**src/rtl/alu_pkg.sv**
```systemverilog
// rtl/alu_pkg.sv - shared ALU opcode, flag and result types
package alu_pkg;

  localparam int ALU_MAX_WIDTH = 64;

  typedef enum logic [3:0] {
    OP_ADD = 4'd0,
    OP_SUB = 4'd1,
    OP_AND = 4'd2,
    OP_OR  = 4'd3,
    OP_XOR = 4'd4,
    OP_SHL = 4'd5,
    OP_SHR = 4'd6,
    OP_SAR = 4'd7
  } opcode_e;

  typedef struct packed {
    logic zero;
    logic carry;
    logic overflow;
    logic negative;
  } flags_t;

  // Widest possible capture word; narrower ALUs zero-extend into result.
  typedef struct packed {
    logic [ALU_MAX_WIDTH-1:0] result;
    flags_t                   flags;
    opcode_e                  opcode;
  } alu_result_t;

  localparam int FLAGS_W  = $bits(flags_t);
  localparam int OPCODE_W = $bits(opcode_e);

endpackage

```
**src/rtl/alu_result_fifo_ctrl.sv**
```systemverilog
// rtl/alu_result_fifo_ctrl.sv - pointer, level and full/empty bookkeeping
module alu_fifo_ctrl #(
  parameter int DEPTH = 4,
  parameter int AW    = $clog2(DEPTH)
) (
  input  logic          clk,
  input  logic          rst_n,
  input  logic          i_in_valid,
  input  logic          i_out_ready,
  output logic          o_push,
  output logic [AW-1:0] o_wr_ptr,
  output logic [AW-1:0] o_rd_ptr,
  output logic [AW:0]   o_level,
  output logic          o_full,
  output logic          o_empty
);

  localparam logic [AW:0] FULL_LEVEL = (AW+1)'(DEPTH);

  logic [AW-1:0] r_wr_ptr;
  logic [AW-1:0] r_rd_ptr;
  logic [AW:0]   r_level;
  logic          w_full;
  logic          w_empty;
  logic          w_push;
  logic          w_pop;

  // Full/empty come from the registered level only, so in_ready never
  // depends combinationally on out_ready.
  assign w_full  = (r_level == FULL_LEVEL);
  assign w_empty = (r_level == '0);
  assign w_push  = i_in_valid && !w_full;
  assign w_pop   = i_out_ready && !w_empty;

  // Advance pointers on their handshakes and track occupancy separately.
  always_ff @(posedge clk or negedge rst_n) begin
    if (!rst_n) begin
      r_wr_ptr <= '0;
      r_rd_ptr <= '0;
      r_level  <= '0;
    end else begin
      if (w_push) r_wr_ptr <= r_wr_ptr + AW'(1);
      if (w_pop)  r_rd_ptr <= r_rd_ptr + AW'(1);
      case ({w_push, w_pop})
        2'b10:   r_level <= r_level + (AW+1)'(1);
        2'b01:   r_level <= r_level - (AW+1)'(1);
        default: r_level <= r_level;
      endcase
    end
  end

  assign o_push   = w_push;
  assign o_wr_ptr = r_wr_ptr;
  assign o_rd_ptr = r_rd_ptr;
  assign o_level  = r_level;
  assign o_full   = w_full;
  assign o_empty  = w_empty;

endmodule

```
**src/rtl/alu_result_fifo.sv**
```systemverilog
// rtl/alu_result_fifo.sv - show-ahead result FIFO with sticky flag accumulation
module alu_result_fifo
  import alu_pkg::*;
#(
  parameter int WIDTH = 32,
  parameter int DEPTH = 4
) (
  input  logic                     clk,
  input  logic                     rst_n,
  input  logic                     in_valid,
  output logic                     in_ready,
  input  logic [WIDTH-1:0]         in_result,
  input  flags_t                   in_flags,
  input  opcode_e                  in_opcode,
  output logic                     out_valid,
  input  logic                     out_ready,
  output logic [WIDTH-1:0]         out_result,
  output flags_t                   out_flags,
  output opcode_e                  out_opcode,
  output logic [$clog2(DEPTH):0]   level,
  output flags_t                   sticky_flags,
  input  logic                     sticky_clr
);

  localparam int AW = $clog2(DEPTH);
  localparam int SW = WIDTH + FLAGS_W + OPCODE_W;

  // Storage word is {result, flags, opcode}, sized to this instance's WIDTH.
  logic [SW-1:0] r_mem [DEPTH];
  flags_t        r_sticky;

  logic          w_push;
  logic [AW-1:0] w_wr_ptr;
  logic [AW-1:0] w_rd_ptr;
  logic [AW:0]   w_level;
  logic          w_full;
  logic          w_empty;
  logic [SW-1:0] w_head;
  flags_t        w_sticky_next;

  alu_fifo_ctrl #(
    .DEPTH (DEPTH),
    .AW    (AW)
  ) u_ctrl (
    .clk         (clk),
    .rst_n       (rst_n),
    .i_in_valid  (in_valid),
    .i_out_ready (out_ready),
    .o_push      (w_push),
    .o_wr_ptr    (w_wr_ptr),
    .o_rd_ptr    (w_rd_ptr),
    .o_level     (w_level),
    .o_full      (w_full),
    .o_empty     (w_empty)
  );

  // Write the captured ALU word at the write pointer; reset clears every
  // entry so the idle head reads as zero / ADD.
  always_ff @(posedge clk or negedge rst_n) begin
    if (!rst_n) begin
      for (int i = 0; i < DEPTH; i++) r_mem[i] <= '0;
    end else if (w_push) begin
      r_mem[w_wr_ptr] <= {in_result, in_flags, in_opcode};
    end
  end

  // A clear coinciding with a push leaves exactly the pushed flags.
  always_comb begin
    w_sticky_next = sticky_clr ? flags_t'('0) : r_sticky;
    if (w_push) w_sticky_next = w_sticky_next | in_flags;
  end

  // Accumulate flags of every accepted result.
  always_ff @(posedge clk or negedge rst_n) begin
    if (!rst_n) r_sticky <= '0;
    else        r_sticky <= w_sticky_next;
  end

  assign w_head       = r_mem[w_rd_ptr];
  assign out_result   = w_head[SW-1 -: WIDTH];
  assign out_flags    = flags_t'(w_head[OPCODE_W +: FLAGS_W]);
  assign out_opcode   = opcode_e'(w_head[OPCODE_W-1:0]);
  assign out_valid    = !w_empty;
  assign in_ready     = !w_full;
  assign level        = w_level;
  assign sticky_flags = r_sticky;

endmodule

```
**config.mk**
```make
export PLATFORM = asap7
export DESIGN_NAME = alu_result_fifo
export DESIGN_NICKNAME = d
export VERILOG_FILES = /design/src/rtl/alu_pkg.sv /design/src/rtl/alu_result_fifo_ctrl.sv /design/src/rtl/alu_result_fifo.sv
export SDC_FILE = /design/constraint.sdc
export NUM_CORES = 1
export LEC_CHECK = 0
export BUFFER_PORTS_ARGS = -buffer_cell BUFx2_ASAP7_75t_R
export CAP_MARGIN = 25
export CORE_MARGIN = 1
export CORE_UTILIZATION = 45
export CORNER = BC
export DETAILED_ROUTE_END_ITERATION = 10
export GPL_TIMING_DRIVEN = 0
export HOLD_SLACK_MARGIN = 6.0
export PLACE_DENSITY = 0.65
export SETUP_SLACK_MARGIN = 5.0
export SLEW_MARGIN = 20
export SYNTH_ARGS = -nofsm -noshare
export SYNTH_HDL_FRONTEND = slang
export SYNTH_SLANG_ARGS = --single-unit
```
**constraint.sdc**
```tcl
# times in ps, capacitances in fF
create_clock -name clk -period 550 [get_ports clk]
set_input_delay 137.5 -clock clk [delete_from_list [all_inputs] [get_ports clk]]
set_output_delay 137.5 -clock clk [all_outputs]
set_load 5 [all_outputs]
```
==> results.cfg, run 1 <==
[outcome]
outcome = finished clean

[detailed_routing]
totalWireLength_um = 2790
dr.first_iter.drc_count = 178
antenna_violating_nets_post_route = 0
vias_per_cell = 6.89
m4_length_um = 262
m2Wirelength_um = 1090
drt_pre_antenna_iters = 4
average_wire_per_standard_cell_um = 2.19
m3_wirelength_um = 1380
remaining_drc_errors = 0
route.vias.total = 8772

[global_routing]
overflow = 0
vias_in_the_first_global_route = 8078
grt_util_all_layers_pct = 9.69
grt_pass1_wl_um = 4380
largest_net_degree_at_the_start_of_global_routing = 65

[synthesis]
synth_area_leaders = DFFASRHQNx1_ASAP7_75t_R, AO21x1_ASAP7_75t_R, NOR2x1_ASAP7_75t_R, OA211x2_ASAP7_75t_R, AOI21x1_ASAP7_75t_R
netlist-cell-type-count = 26
synth.largest_area_cell = DFFASRHQNx1_ASAP7_75t_R
synth_top_area_share_pct = 50.8
synth.cell_area_um2 = 128
synth_ff_type = DFFASRHQNx1_ASAP7_75t_R
most_frequently_used_cell_type_in_the_post_synthesis_netlist = AO21x1_ASAP7_75t_R
synth_top_cells_by_count = AO21x1_ASAP7_75t_R, DFFASRHQNx1_ASAP7_75t_R, NOR2x1_ASAP7_75t_R
post_synth_inst_count = 853
synth-seq-cells = 171
synthesized_area_per_cell_um2 = 0.150
async_flop_share_pct = 100
synth_sequential_area_ratio_pct = 50.8
ys_warn_count = 1

[die]
die_h_um = 18.8
fp.dieW_um = 18.8
die_footprint_um2 = 355
initial_utilization_pct = 45.4
num_rows = 62
floorplan.io_pins = 94
floorplan_core_area_um2 = 281

[timing]
final_min_period_over_clock_period_pct = 69.7
final-max-slew-violation-count = 0
worst_clock_skew_ps = 6.82
timing.slew.headroom_pct = 54.4
final-hold-violation-count = 0
max_slew.worst_pin.slew_ps = 146
achievable-frequency_mhz = 2610
setup_viol = 0
fin_ws_ps = 166
finalSetupTns_ps = 0
final_critical_delay_including_setup_and_external_delays_ps = 384
rsz0062_at_grt = no

[setup_path]
path_delay_family = buffers and inverters
worst_endpoint_data_arrival_time_ps = 246
cp_cell_instances = BUFx2, BUFx3, INVx1, BUFx2, OAI21x1, AO21x1, BUFx2
setup.worst_path.start_class = flip-flop
critical_path.n_buffers_inverters = 5
crit_required_ps = 413
timing.critical_path.to_type = primary output
rr_startpoint = u_ctrl.o_level[0]
critical_path.startpoint = u_ctrl.o_rd_ptr[0]
slowest_stage = DFFASRHQNx1_ASAP7_75t_R
worstPathMaxFanout = 10
crit_path_max_incr_delay_ps = 38
critPathKind = reg2out
critical-path-top-cell-by-count = BUFx2_ASAP7_75t_R

[power]
power.sequential.fraction_pct = 33.0
power.share.clock_pct = 13.3
power.switching_mw = 1.23
static-leakage-power_nw = 69.6
vdd_ir_drop_max_mv = 5.66
power_per_cell_area_nw_per_um2 = 19800
sw_frac_of_total_pct = 41.0
combPwrFrac_pct = 53.6
power.internal_mw = 1.77

[clock_tree]
htree_num_levels = 4
cts.hold.buffers_added = 0
worst_case_clock_buffer_depth = 2
tritoncts = done
cts_setup_buffers = 0
inserted_clock_buffers = 17
clock_sink_count = 171
clock_tree.root_cell = BUFx4_ASAP7_75t_R
clock_network_latency_to_the_later_pin_of_the_worst_skew_pair_ps = 65
cts_resized = 0
worst_setup_hold_path_clk_slew_ps = 13

[finish]
nNetsFinal = 1182
fraction_of_final_layout_cells_sized_beyond_drive_strength_1_pct = 28.0
n_antenna_cell = 0
layout-area-overhead-vs-synth_pct = 18.4
layout.filler_cells = 1596

[placement]
numPortBuffers = 93
dp_hpwl_um = 1910
finalWeightedCongestion = 0.546
dp_worst_setup_slack_ps = 234

[min_path]
hold_path_startpoint = r_mem[88]
timing.hold.worst.class = reg2reg

[flow_run]
drv.max_cap_violation_count = 0
[cells in the final DEF, fill, tap and decap left out, types with 2 or more instances in the layout]
| cell | instances |
|---|---|
| OR2x2_ASAP7_75t_R | 39 |
| OAI21x1_ASAP7_75t_R | 38 |
| TIEHIx1_ASAP7_75t_R | 171 |
| DFFASRHQNx1_ASAP7_75t_R | 171 |
| BUFx3_ASAP7_75t_R | 17 |
| OA21x2_ASAP7_75t_R | 3 |
| AO21x2_ASAP7_75t_R | 27 |
| NOR2x1_ASAP7_75t_R | 122 |
| OA211x2_ASAP7_75t_R | 44 |
| BUFx2_ASAP7_75t_R | 125 |
| AO21x1_ASAP7_75t_R | 174 |
| AOI21x1_ASAP7_75t_R | 41 |
| INVx5_ASAP7_75t_R | 5 |
| INVx1_ASAP7_75t_R | 55 |
| BUFx10_ASAP7_75t_R | 16 |
| BUFx16f_ASAP7_75t_R | 2 |
| AND3x1_ASAP7_75t_R | 4 |
| INVx4_ASAP7_75t_R | 5 |
| NAND2x1_ASAP7_75t_R | 45 |
| AO32x1_ASAP7_75t_R | 4 |
| XNOR2x2_ASAP7_75t_R | 4 |
| OR3x1_ASAP7_75t_R | 3 |
| AND2x2_ASAP7_75t_R | 4 |
| BUFx6f_ASAP7_75t_R | 20 |
[routing by layer]
metal	up-vias	track usage, %	part of all wire [%]
M5	0	2.07	2.0
M2	4930	23.4	39
M1	3235	-	-
M3	538	19.6	50
M7	-	0	0
M4	69	2.35	9.4
M6	0	0	0
[power by group through the flow]
stage | combinational (mW) | sequential [mW] | clock (mW)
after global routing | 1.67 | 1.00 | 0.417
after global placement | 1.60 | 1.00 | 0
after floorplan | 1.32 | 0.982 | 0
after detailed placement | 1.61 | 1.00 | 0
after CTS | 1.61 | 0.990 | 0.404
final | 1.60 | 0.989 | 0.400
[final cells by class]
type / instances / area [um^2] / area share [%]
Sequential cell: 171 / 64.8 / 42.9
Multi-Input combinational cell: 556 / 53.3 / 35.3
Buffer: 69 / 6.93 / 4.58
Inverter: 56 / 2.46 / 1.63
Timing Repair Buffer: 95 / 7.46 / 4.94
Tap cell: 124 / 3.62 / 2.39
Clock buffer: 21 / 3.92 / 2.60
Clock inverter: 11 / 1.02 / 0.676
Tie cell: 171 / 7.48 / 4.95
[registers in the layout, summed over array words and instances, names as in the netlist]
name / flops
r_mem: 160
u_ctrl.o_wr_ptr: 2
sticky_flags: 4
u_ctrl.o_rd_ptr: 2
u_ctrl.o_level: 3
[worst register-to-register path, stage by stage, from the launching register on]
cell,delay [ps]
DFFASRHQNx1_ASAP7_75t_R,58
NAND2x2_ASAP7_75t_R,20
OA211x2_ASAP7_75t_R,24
BUFx6f_ASAP7_75t_R,15
AND2x4_ASAP7_75t_R,17
BUFx6f_ASAP7_75t_R,16
BUFx6f_ASAP7_75t_R,18
AO21x2_ASAP7_75t_R,18
[cells by family after synthesis]
| kind of cell | after synthesis | synth area share [%] |
|---|---|---|
| buffers and inverters | 125 | 7.36 |
| other | 1 | 0.0343 |
| DFF | 171 | 50.8 |
| AOI/OAI and AO/OA | 332 | 26.1 |
| xor gates and xnor gates | 5 | 0.628 |
| and+or+nand+nor | 219 | 15.1 |
[final timing paths]
path,end,slack (ps),cells after the start
hold reg to reg,r_mem[88],40,1
setup / recovery,out_result[8],166,7
max in group asynchronous,r_mem[27],385,2
min in group asynchronous,r_mem[14],78,1
hold / removal,r_mem[88],40,1
setup reg to reg,r_mem[101],347,7
[metrics by stage]
step                hold slack, ps  instances  cell area (um^2)  total power [mW]  util, %
floorplan                     38.5       1023               135              2.30        -
global placement              39.7       1240               145              2.60     51.7
detailed placement            40.0       1242               146              2.61     52.0
CTS                           40.2       1274               151              3.01     53.7
global route                  42.0       1274               151              3.09     53.7
finish                        40.1       1274               151              2.99     53.7
Power figures use the tool's default switching activity.
==> run 2: changes to the inputs <==
- ABC_AREA: not set -> 1
- PLACE_DENSITY: 0.65 -> 0.67
- clock period: 550 -> 310 ps (I/O delays scaled with it)
==> run 2 against run 1 <==
Effect of this change: via count up 0.83%; wire length down 2.1%; clock skew down 1.1 ps; synthesized cell count up 8.0%; global-route usage down 0.32 points; final cell count up 5.3%; combinational power up 84%; worst setup slack worse by 160 ps; critical path type unchanged; largest power group unchanged; highest routed layer unchanged.
==> results.cfg, run 2 <==
[placement]
numPortBuffers = 93
finalWeightedCongestion = 0.551
dpl.cell_count = 1310
dp_hpwl_um = 1800

[power]
power_per_cell_area_nw_per_um2 = 34200
power.internal_mw = 3.14
power.switching_mw = 2.19
combPwrFrac_pct = 55.2
vdd_ir_drop_max_mv = 11.4
power.sequential.fraction_pct = 30.7
sw_frac_of_total_pct = 41.1
static-leakage-power_nw = 76.1
finalPower_mw = 5.33
power.share.clock_pct = 14.1

[synthesis]
synth_sequential_area_ratio_pct = 49.4
post_synth_inst_count = 921
ys_warn_count = 1
netlist-cell-type-count = 25
synthesized_area_per_cell_um2 = 0.142
synth_top_cells_by_count = NAND2x1_ASAP7_75t_R, DFFASRHQNx1_ASAP7_75t_R, AO21x1_ASAP7_75t_R
synth.cell_area_um2 = 131
async_flop_share_pct = 100
synth-seq-cells = 171
synth_area_leaders = DFFASRHQNx1_ASAP7_75t_R, NAND2x1_ASAP7_75t_R, AO21x1_ASAP7_75t_R, OAI21x1_ASAP7_75t_R, OA21x2_ASAP7_75t_R
synth_ff_type = DFFASRHQNx1_ASAP7_75t_R
synth_top_area_share_pct = 49.4
most_frequently_used_cell_type_in_the_post_synthesis_netlist = NAND2x1_ASAP7_75t_R
synth.largest_area_cell = DFFASRHQNx1_ASAP7_75t_R

[finish]
mostFrequentLayoutCells = NAND2x1_ASAP7_75t_R, DFFASRHQNx1_ASAP7_75t_R, TIEHIx1_ASAP7_75t_R
nNetsFinal = 1250
instances_no_fill = 1341
largest_register_ff_count = 160
fraction_of_final_layout_cells_sized_beyond_drive_strength_1_pct = 23.2
layout-area-overhead-vs-synth_pct = 18.9
most_common_library_cell_in_the_layout_ignoring_fill_and_taps = NAND2x1_ASAP7_75t_R
final_util_pct = 54.8
layout.filler_cells = 1534
top_register = r_mem
n_antenna_cell = 0

[detailed_routing]
average_wire_per_standard_cell_um = 2.04
dr.first_iter.drc_count = 181
drt_pre_antenna_iters = 3
antenna_violating_nets_post_route = 0
totalWireLength_um = 2730
remaining_drc_errors = 0
route.vias.total = 8845
vias_per_cell = 6.60

[die]
floorplan_core_area_um2 = 285
die_h_um = 19.1
num_rows = 62
die_footprint_um2 = 364
floorplan.io_pins = 94
fp.dieW_um = 19.1
initial_utilization_pct = 46.1

[clock_tree]
cts.hold.buffers_added = 0
clock_network_latency_to_the_later_pin_of_the_worst_skew_pair_ps = 65
tritoncts = done
worst_setup_hold_path_clk_slew_ps = 14
clock_tree.root_cell = BUFx4_ASAP7_75t_R
htree_num_levels = 4
worst_case_clock_buffer_depth = 2
inserted_clock_buffers = 17
clock_sink_count = 171

[setup_path]
setup.worst_path.start_class = flip-flop
rr_startpoint = u_ctrl.o_level[1]
timing.reg2reg.worst_path_depth = 7
critical-path-top-cell-by-count = AO21x1_ASAP7_75t_R
regToRegSetupSlack_ps = 96
critPathKind = reg2out
slowest_stage = DFFASRHQNx1_ASAP7_75t_R
path_delay_family = buffers and inverters
critical_path.n_buffers_inverters = 4
timing.critical_path.to_type = primary output
worst_endpoint_data_arrival_time_ps = 221
crit_path_max_incr_delay_ps = 42
crit_required_ps = 233
worstPathMaxFanout = 10
cp_cell_instances = BUFx6f, INVx3, BUFx4f, AO21x1, AO21x1, NAND2x1, BUFx2
timing.rr.end = r_mem[85]

[global_routing]
grt_pass1_wl_um = 4310
overflow = 0
vias_in_the_first_global_route = 8240
grt_util_all_layers_pct = 9.37
largest_net_degree_at_the_start_of_global_routing = 75

[timing]
final_min_period_over_clock_period_pct = 96.3
timing.slew.headroom_pct = 58.2
final_critical_delay_including_setup_and_external_delays_ps = 299
max_slew.worst_pin.slew_ps = 134
achievable-frequency_mhz = 3350
final-max-slew-violation-count = 0
worst_clock_skew_ps = 5.73
final-hold-violation-count = 0
rsz0062_at_grt = yes
setup_viol = 0
finalSetupTns_ps = 0

[min_path]
timing.hold.worst.class = in2async

[outcome]
outcome = finished clean

[flow_run]
drv.max_cap_violation_count = 0
[run 2: changes by cell type in the layout (fill, tap and decap cells not counted), sizes merged, moves of 7 or more]
cell,delta
NAND2,+160
NOR2,-118
OA21,+77
INV,+76
OAI21,+45
OA211,-44
AO21,-40
AOI21,-40
OR2,-39
BUF,-7
[run 2: per-layer routing]
layer,track usage [%],wire length [um],up-vias
M1,-,-,3320
M2,23.0,1100,4982
M3,18.5,1330,484
M4,2.35,243,59
M5,2.15,62,0
M6,0,0,0
M7,0,0,-
[run 2: worst max path at each step]
stage	startpoint	to	slack, ps	cells past startpoint
floorplan	u_ctrl.o_rd_ptr[1]	out_result[29]	77	6
global placement	rst_n	sticky_flags[2]	0.007	1
detailed placement	u_ctrl.o_rd_ptr[1]	out_result[23]	50	7
CTS	u_ctrl.o_rd_ptr[0]	out_result[6]	5	7
global route	u_ctrl.o_rd_ptr[1]	out_result[25]	3	7
finish	u_ctrl.o_rd_ptr[1]	out_result[25]	11	7
[run 2: cells by family after synthesis]
group,count (synthesis),synth area share (%)
AO/OA/AOI/OAI,330,24.9
XOR/XNOR,6,0.733
buffers and inverters,196,10.1
flip-flops,171,49.4
other,1,0.0333
AND/OR/NAND/NOR,217,14.8
[run 2: metrics by stage]
step / area (um^2) / setup slack (ps) / hold slack (ps)
after floorplan: 139 / 76.9 / 46.0
after global placement: 149 / 0.00652 / 45.9
after detailed placement: 150 / 50.3 / 46.2
after CTS: 156 / 4.85 / 21.2
after global routing: 156 / 2.51 / 20.5
final: 156 / 11.5 / 20.7
[run 2: power groups by stage]
stage                     Sequential (mW)  Clock, mW  Combinational, mW
final                                1.64      0.752               2.94
after global routing                 1.66      0.783               3.08
after CTS                            1.64      0.756               2.93
after detailed placement             1.65          0               2.89
after global placement               1.66          0               2.88
after floorplan                      1.63          0               2.40
[run 2: worst register-to-register path: cells and delay by family (launching register included)]
kind,cells,stage delay (ps)
compound gates,2,52
buf+inv,2,45
flops,1,43
simple gates,3,60
[run 2: what timing repair did]
| item | in CTS | in global routing |
|---|---|---|
| setup buffers | 0 | 0 |
| setup endpoints to repair | 40 | 40 |
| gates resized for setup | 18 | 19 |
[run 2: layout make-up]
type                       instances  area (um^2)  share of cell area (%)
inverter                         134         5.92                    3.80
buffer                            62         7.96                    5.10
clock inverter                    10         1.14                   0.729
tie                              171         7.48                    4.80
timing repair buffer              95         7.64                    4.90
multi-input combinational        553         53.1                    34.0
sequential                       171         64.8                    41.6
clock buffer                      21         4.30                    2.76
tap                              124         3.62                    2.32
==> run 3: changes to the inputs <==
- REMOVE_ABC_BUFFERS: not set -> 1
==> run 3 against run 2 <==
Effect of this change: the run now ends with setup timing unresolved; die area did not move; combinational power up 3%; global-route usage is 0.66 points lower; register-to-register slack worse by 71 ps; fmax is 7.5% lower; utilization about the same; power is 1.2% higher; via count fell by 3.7%; hold slack got worse by 0.90 ps; highest routed layer unchanged.
==> results.cfg, run 3 (synthesis results as in run 2) <==
[detailed_routing]
m2Wirelength_um = 1020
m3_wirelength_um = 1210
drt_pre_antenna_iters = 3
antenna_violating_nets_post_route = 0
dr.first_iter.drc_count = 154
route.top_layer_used = M5
totalWireLength_um = 2510
average_wire_per_standard_cell_um = 1.91
vias_per_cell = 6.49
remaining_drc_errors = 0
route.vias.total = 8521
m4_length_um = 220

[global_routing]
grt_pass1_wl_um = 4080
vias_in_the_first_global_route = 8299
grt_util_all_layers_pct = 8.71
overflow = 0
largest_net_degree_at_the_start_of_global_routing = 64

[finish]
nNetsFinal = 1222
largest_register_ff_count = 160
most_common_library_cell_in_the_layout_ignoring_fill_and_taps = NAND2x1_ASAP7_75t_R
fin_area_um2 = 156
multi_input_gate_area_um2 = 53.2
ff_latch_area_um2 = 64.8
top_register = r_mem
final_util_pct = 54.8
layout-area-overhead-vs-synth_pct = 18.9
mostFrequentLayoutCells = NAND2x1_ASAP7_75t_R, DFFASRHQNx1_ASAP7_75t_R, TIEHIx1_ASAP7_75t_R
fraction_of_final_layout_cells_sized_beyond_drive_strength_1_pct = 21.5
layout.filler_cells = 1526
n_antenna_cell = 0

[die]
die_h_um = 19.1
fp.dieW_um = 19.1
die_footprint_um2 = 364
floorplan.io_pins = 94
initial_utilization_pct = 46.1
num_rows = 62
floorplan_core_area_um2 = 285

[setup_path]
regToRegSetupSlack_ps = 26
timing.reg2reg.worst_path_depth = 7
setup.worst_path.start_class = flip-flop
crit_required_ps = 233
rr_startpoint = u_ctrl.o_level[0]
critPathKind = reg2out
timing.rr.end = r_mem[137]
timing.critical_path.to_type = primary output
worstPathMaxFanout = 7
worst_endpoint_data_arrival_time_ps = 245

[placement]
dp_hpwl_um = 1550
finalWeightedCongestion = 0.519
placed_cell_area_um2 = 147
dp_worst_setup_slack_ps = -77.7
numPortBuffers = 93

[outcome]
failed_checks = setup timing
outcome = finished with violations

[timing]
achievable-frequency_mhz = 3100
rsz0062_at_grt = yes
max_slew.worst_pin.slew_ps = 138
setup_viol = 40
final-max-slew-violation-count = 0
final-hold-violation-count = 0
timing.hold.ws_ps = 19.8
fin_ws_ps = -12.7
final_min_period_over_clock_period_pct = 104
final_critical_delay_including_setup_and_external_delays_ps = 323
timing.slew.headroom_pct = 56.9
worst_clock_skew_ps = 7.50

[clock_tree]
tritoncts = done
htree_num_levels = 4
cts.hold.buffers_added = 0
clock_sink_count = 171
clock_network_latency_to_the_later_pin_of_the_worst_skew_pair_ps = 66
inserted_clock_buffers = 17
worst_case_clock_buffer_depth = 2
clock_tree.root_cell = BUFx4_ASAP7_75t_R
worst_setup_hold_path_clk_slew_ps = 14

[power]
vdd_ir_drop_max_mv = 9.78
power_per_cell_area_nw_per_um2 = 34600
static-leakage-power_nw = 75.7

[flow_run]
drv.max_cap_violation_count = 0

[min_path]
timing.hold.worst.class = in2async
-- run 3: what timing repair did --
item | 4_1_cts | 5_1_grt
pin swaps | 3 | 7
cloned | 7 | 0
resized for setup | 79 | 0
endpoints found under the setup margin | 40 | 40
setup buffers | 10 | 0
hold endpoints to repair | 0 | 0
-- run 3: worst max-delay path by stage --
stage | from | endpoint | slack, ps
floorplan | u_ctrl.o_rd_ptr[1] | out_result[29] | -241
global placement | u_ctrl.o_rd_ptr[1] | out_result[29] | -465
global route | u_ctrl.o_rd_ptr[1] | out_result[29] | -25
CTS | u_ctrl.o_rd_ptr[1] | out_result[29] | -14
finish | u_ctrl.o_rd_ptr[1] | out_result[26] | -13
detailed placement | u_ctrl.o_rd_ptr[1] | out_result[29] | -78
-- run 3: layout make-up --
| type | count | share of cell area (%) |
|---|---|---|
| clock inverter | 10 | 0.888 |
| timing repair buffer | 125 | 9.31 |
| multi-input combinational | 553 | 34.1 |
| inverter | 134 | 4.13 |
| sequential | 171 | 41.6 |
| tap | 124 | 2.32 |
| timing repair inverter | 4 | 0.336 |
| clock buffer | 21 | 2.58 |
| tie | 171 | 4.79 |
-- run 3: per-layer routing --
| layer | up-vias | GRT usage, % |
|---|---|---|
| M6 | 0 | 0 |
| M5 | 0 | 2.15 |
| M4 | 58 | 2.15 |
| M1 | 3264 | - |
| M3 | 446 | 17.3 |
| M2 | 4753 | 21.2 |
| M7 | - | 0 |
-- run 3: power breakdown --
| part | switching (mW) | internal (mW) | total, mW | leakage [nW] |
|---|---|---|---|---|
| sequential | 0.256 | 1.39 | 1.65 | 20.3 |
| combinational | 1.61 | 1.42 | 3.03 | 50.9 |
| clock | 0.337 | 0.383 | 0.720 | 4.54 |
-- run 3: through the flow --
step	setup TNS (ps)	instances	power (mW)
after floorplan	-17083	1029	3.95
after global placement	-32861	1246	4.41
after detailed placement	-2358	1265	4.47
after CTS	-341	1313	5.42
after global routing	-808	1313	5.59
final	-389	1313	5.40
-- run 3: critical path, stage by stage (launching register included) --
cell	delay [ps]
DFFASRHQNx1_ASAP7_75t_R	46
BUFx10_ASAP7_75t_R	20
BUFx12f_ASAP7_75t_R	12
BUFx12f_ASAP7_75t_R	14
CKINVDCx16_ASAP7_75t_R	7
BUFx16f_ASAP7_75t_R	16
AO21x1_ASAP7_75t_R	15
AO21x1_ASAP7_75t_R	17
NAND2x1_ASAP7_75t_R	10
BUFx3_ASAP7_75t_R	17
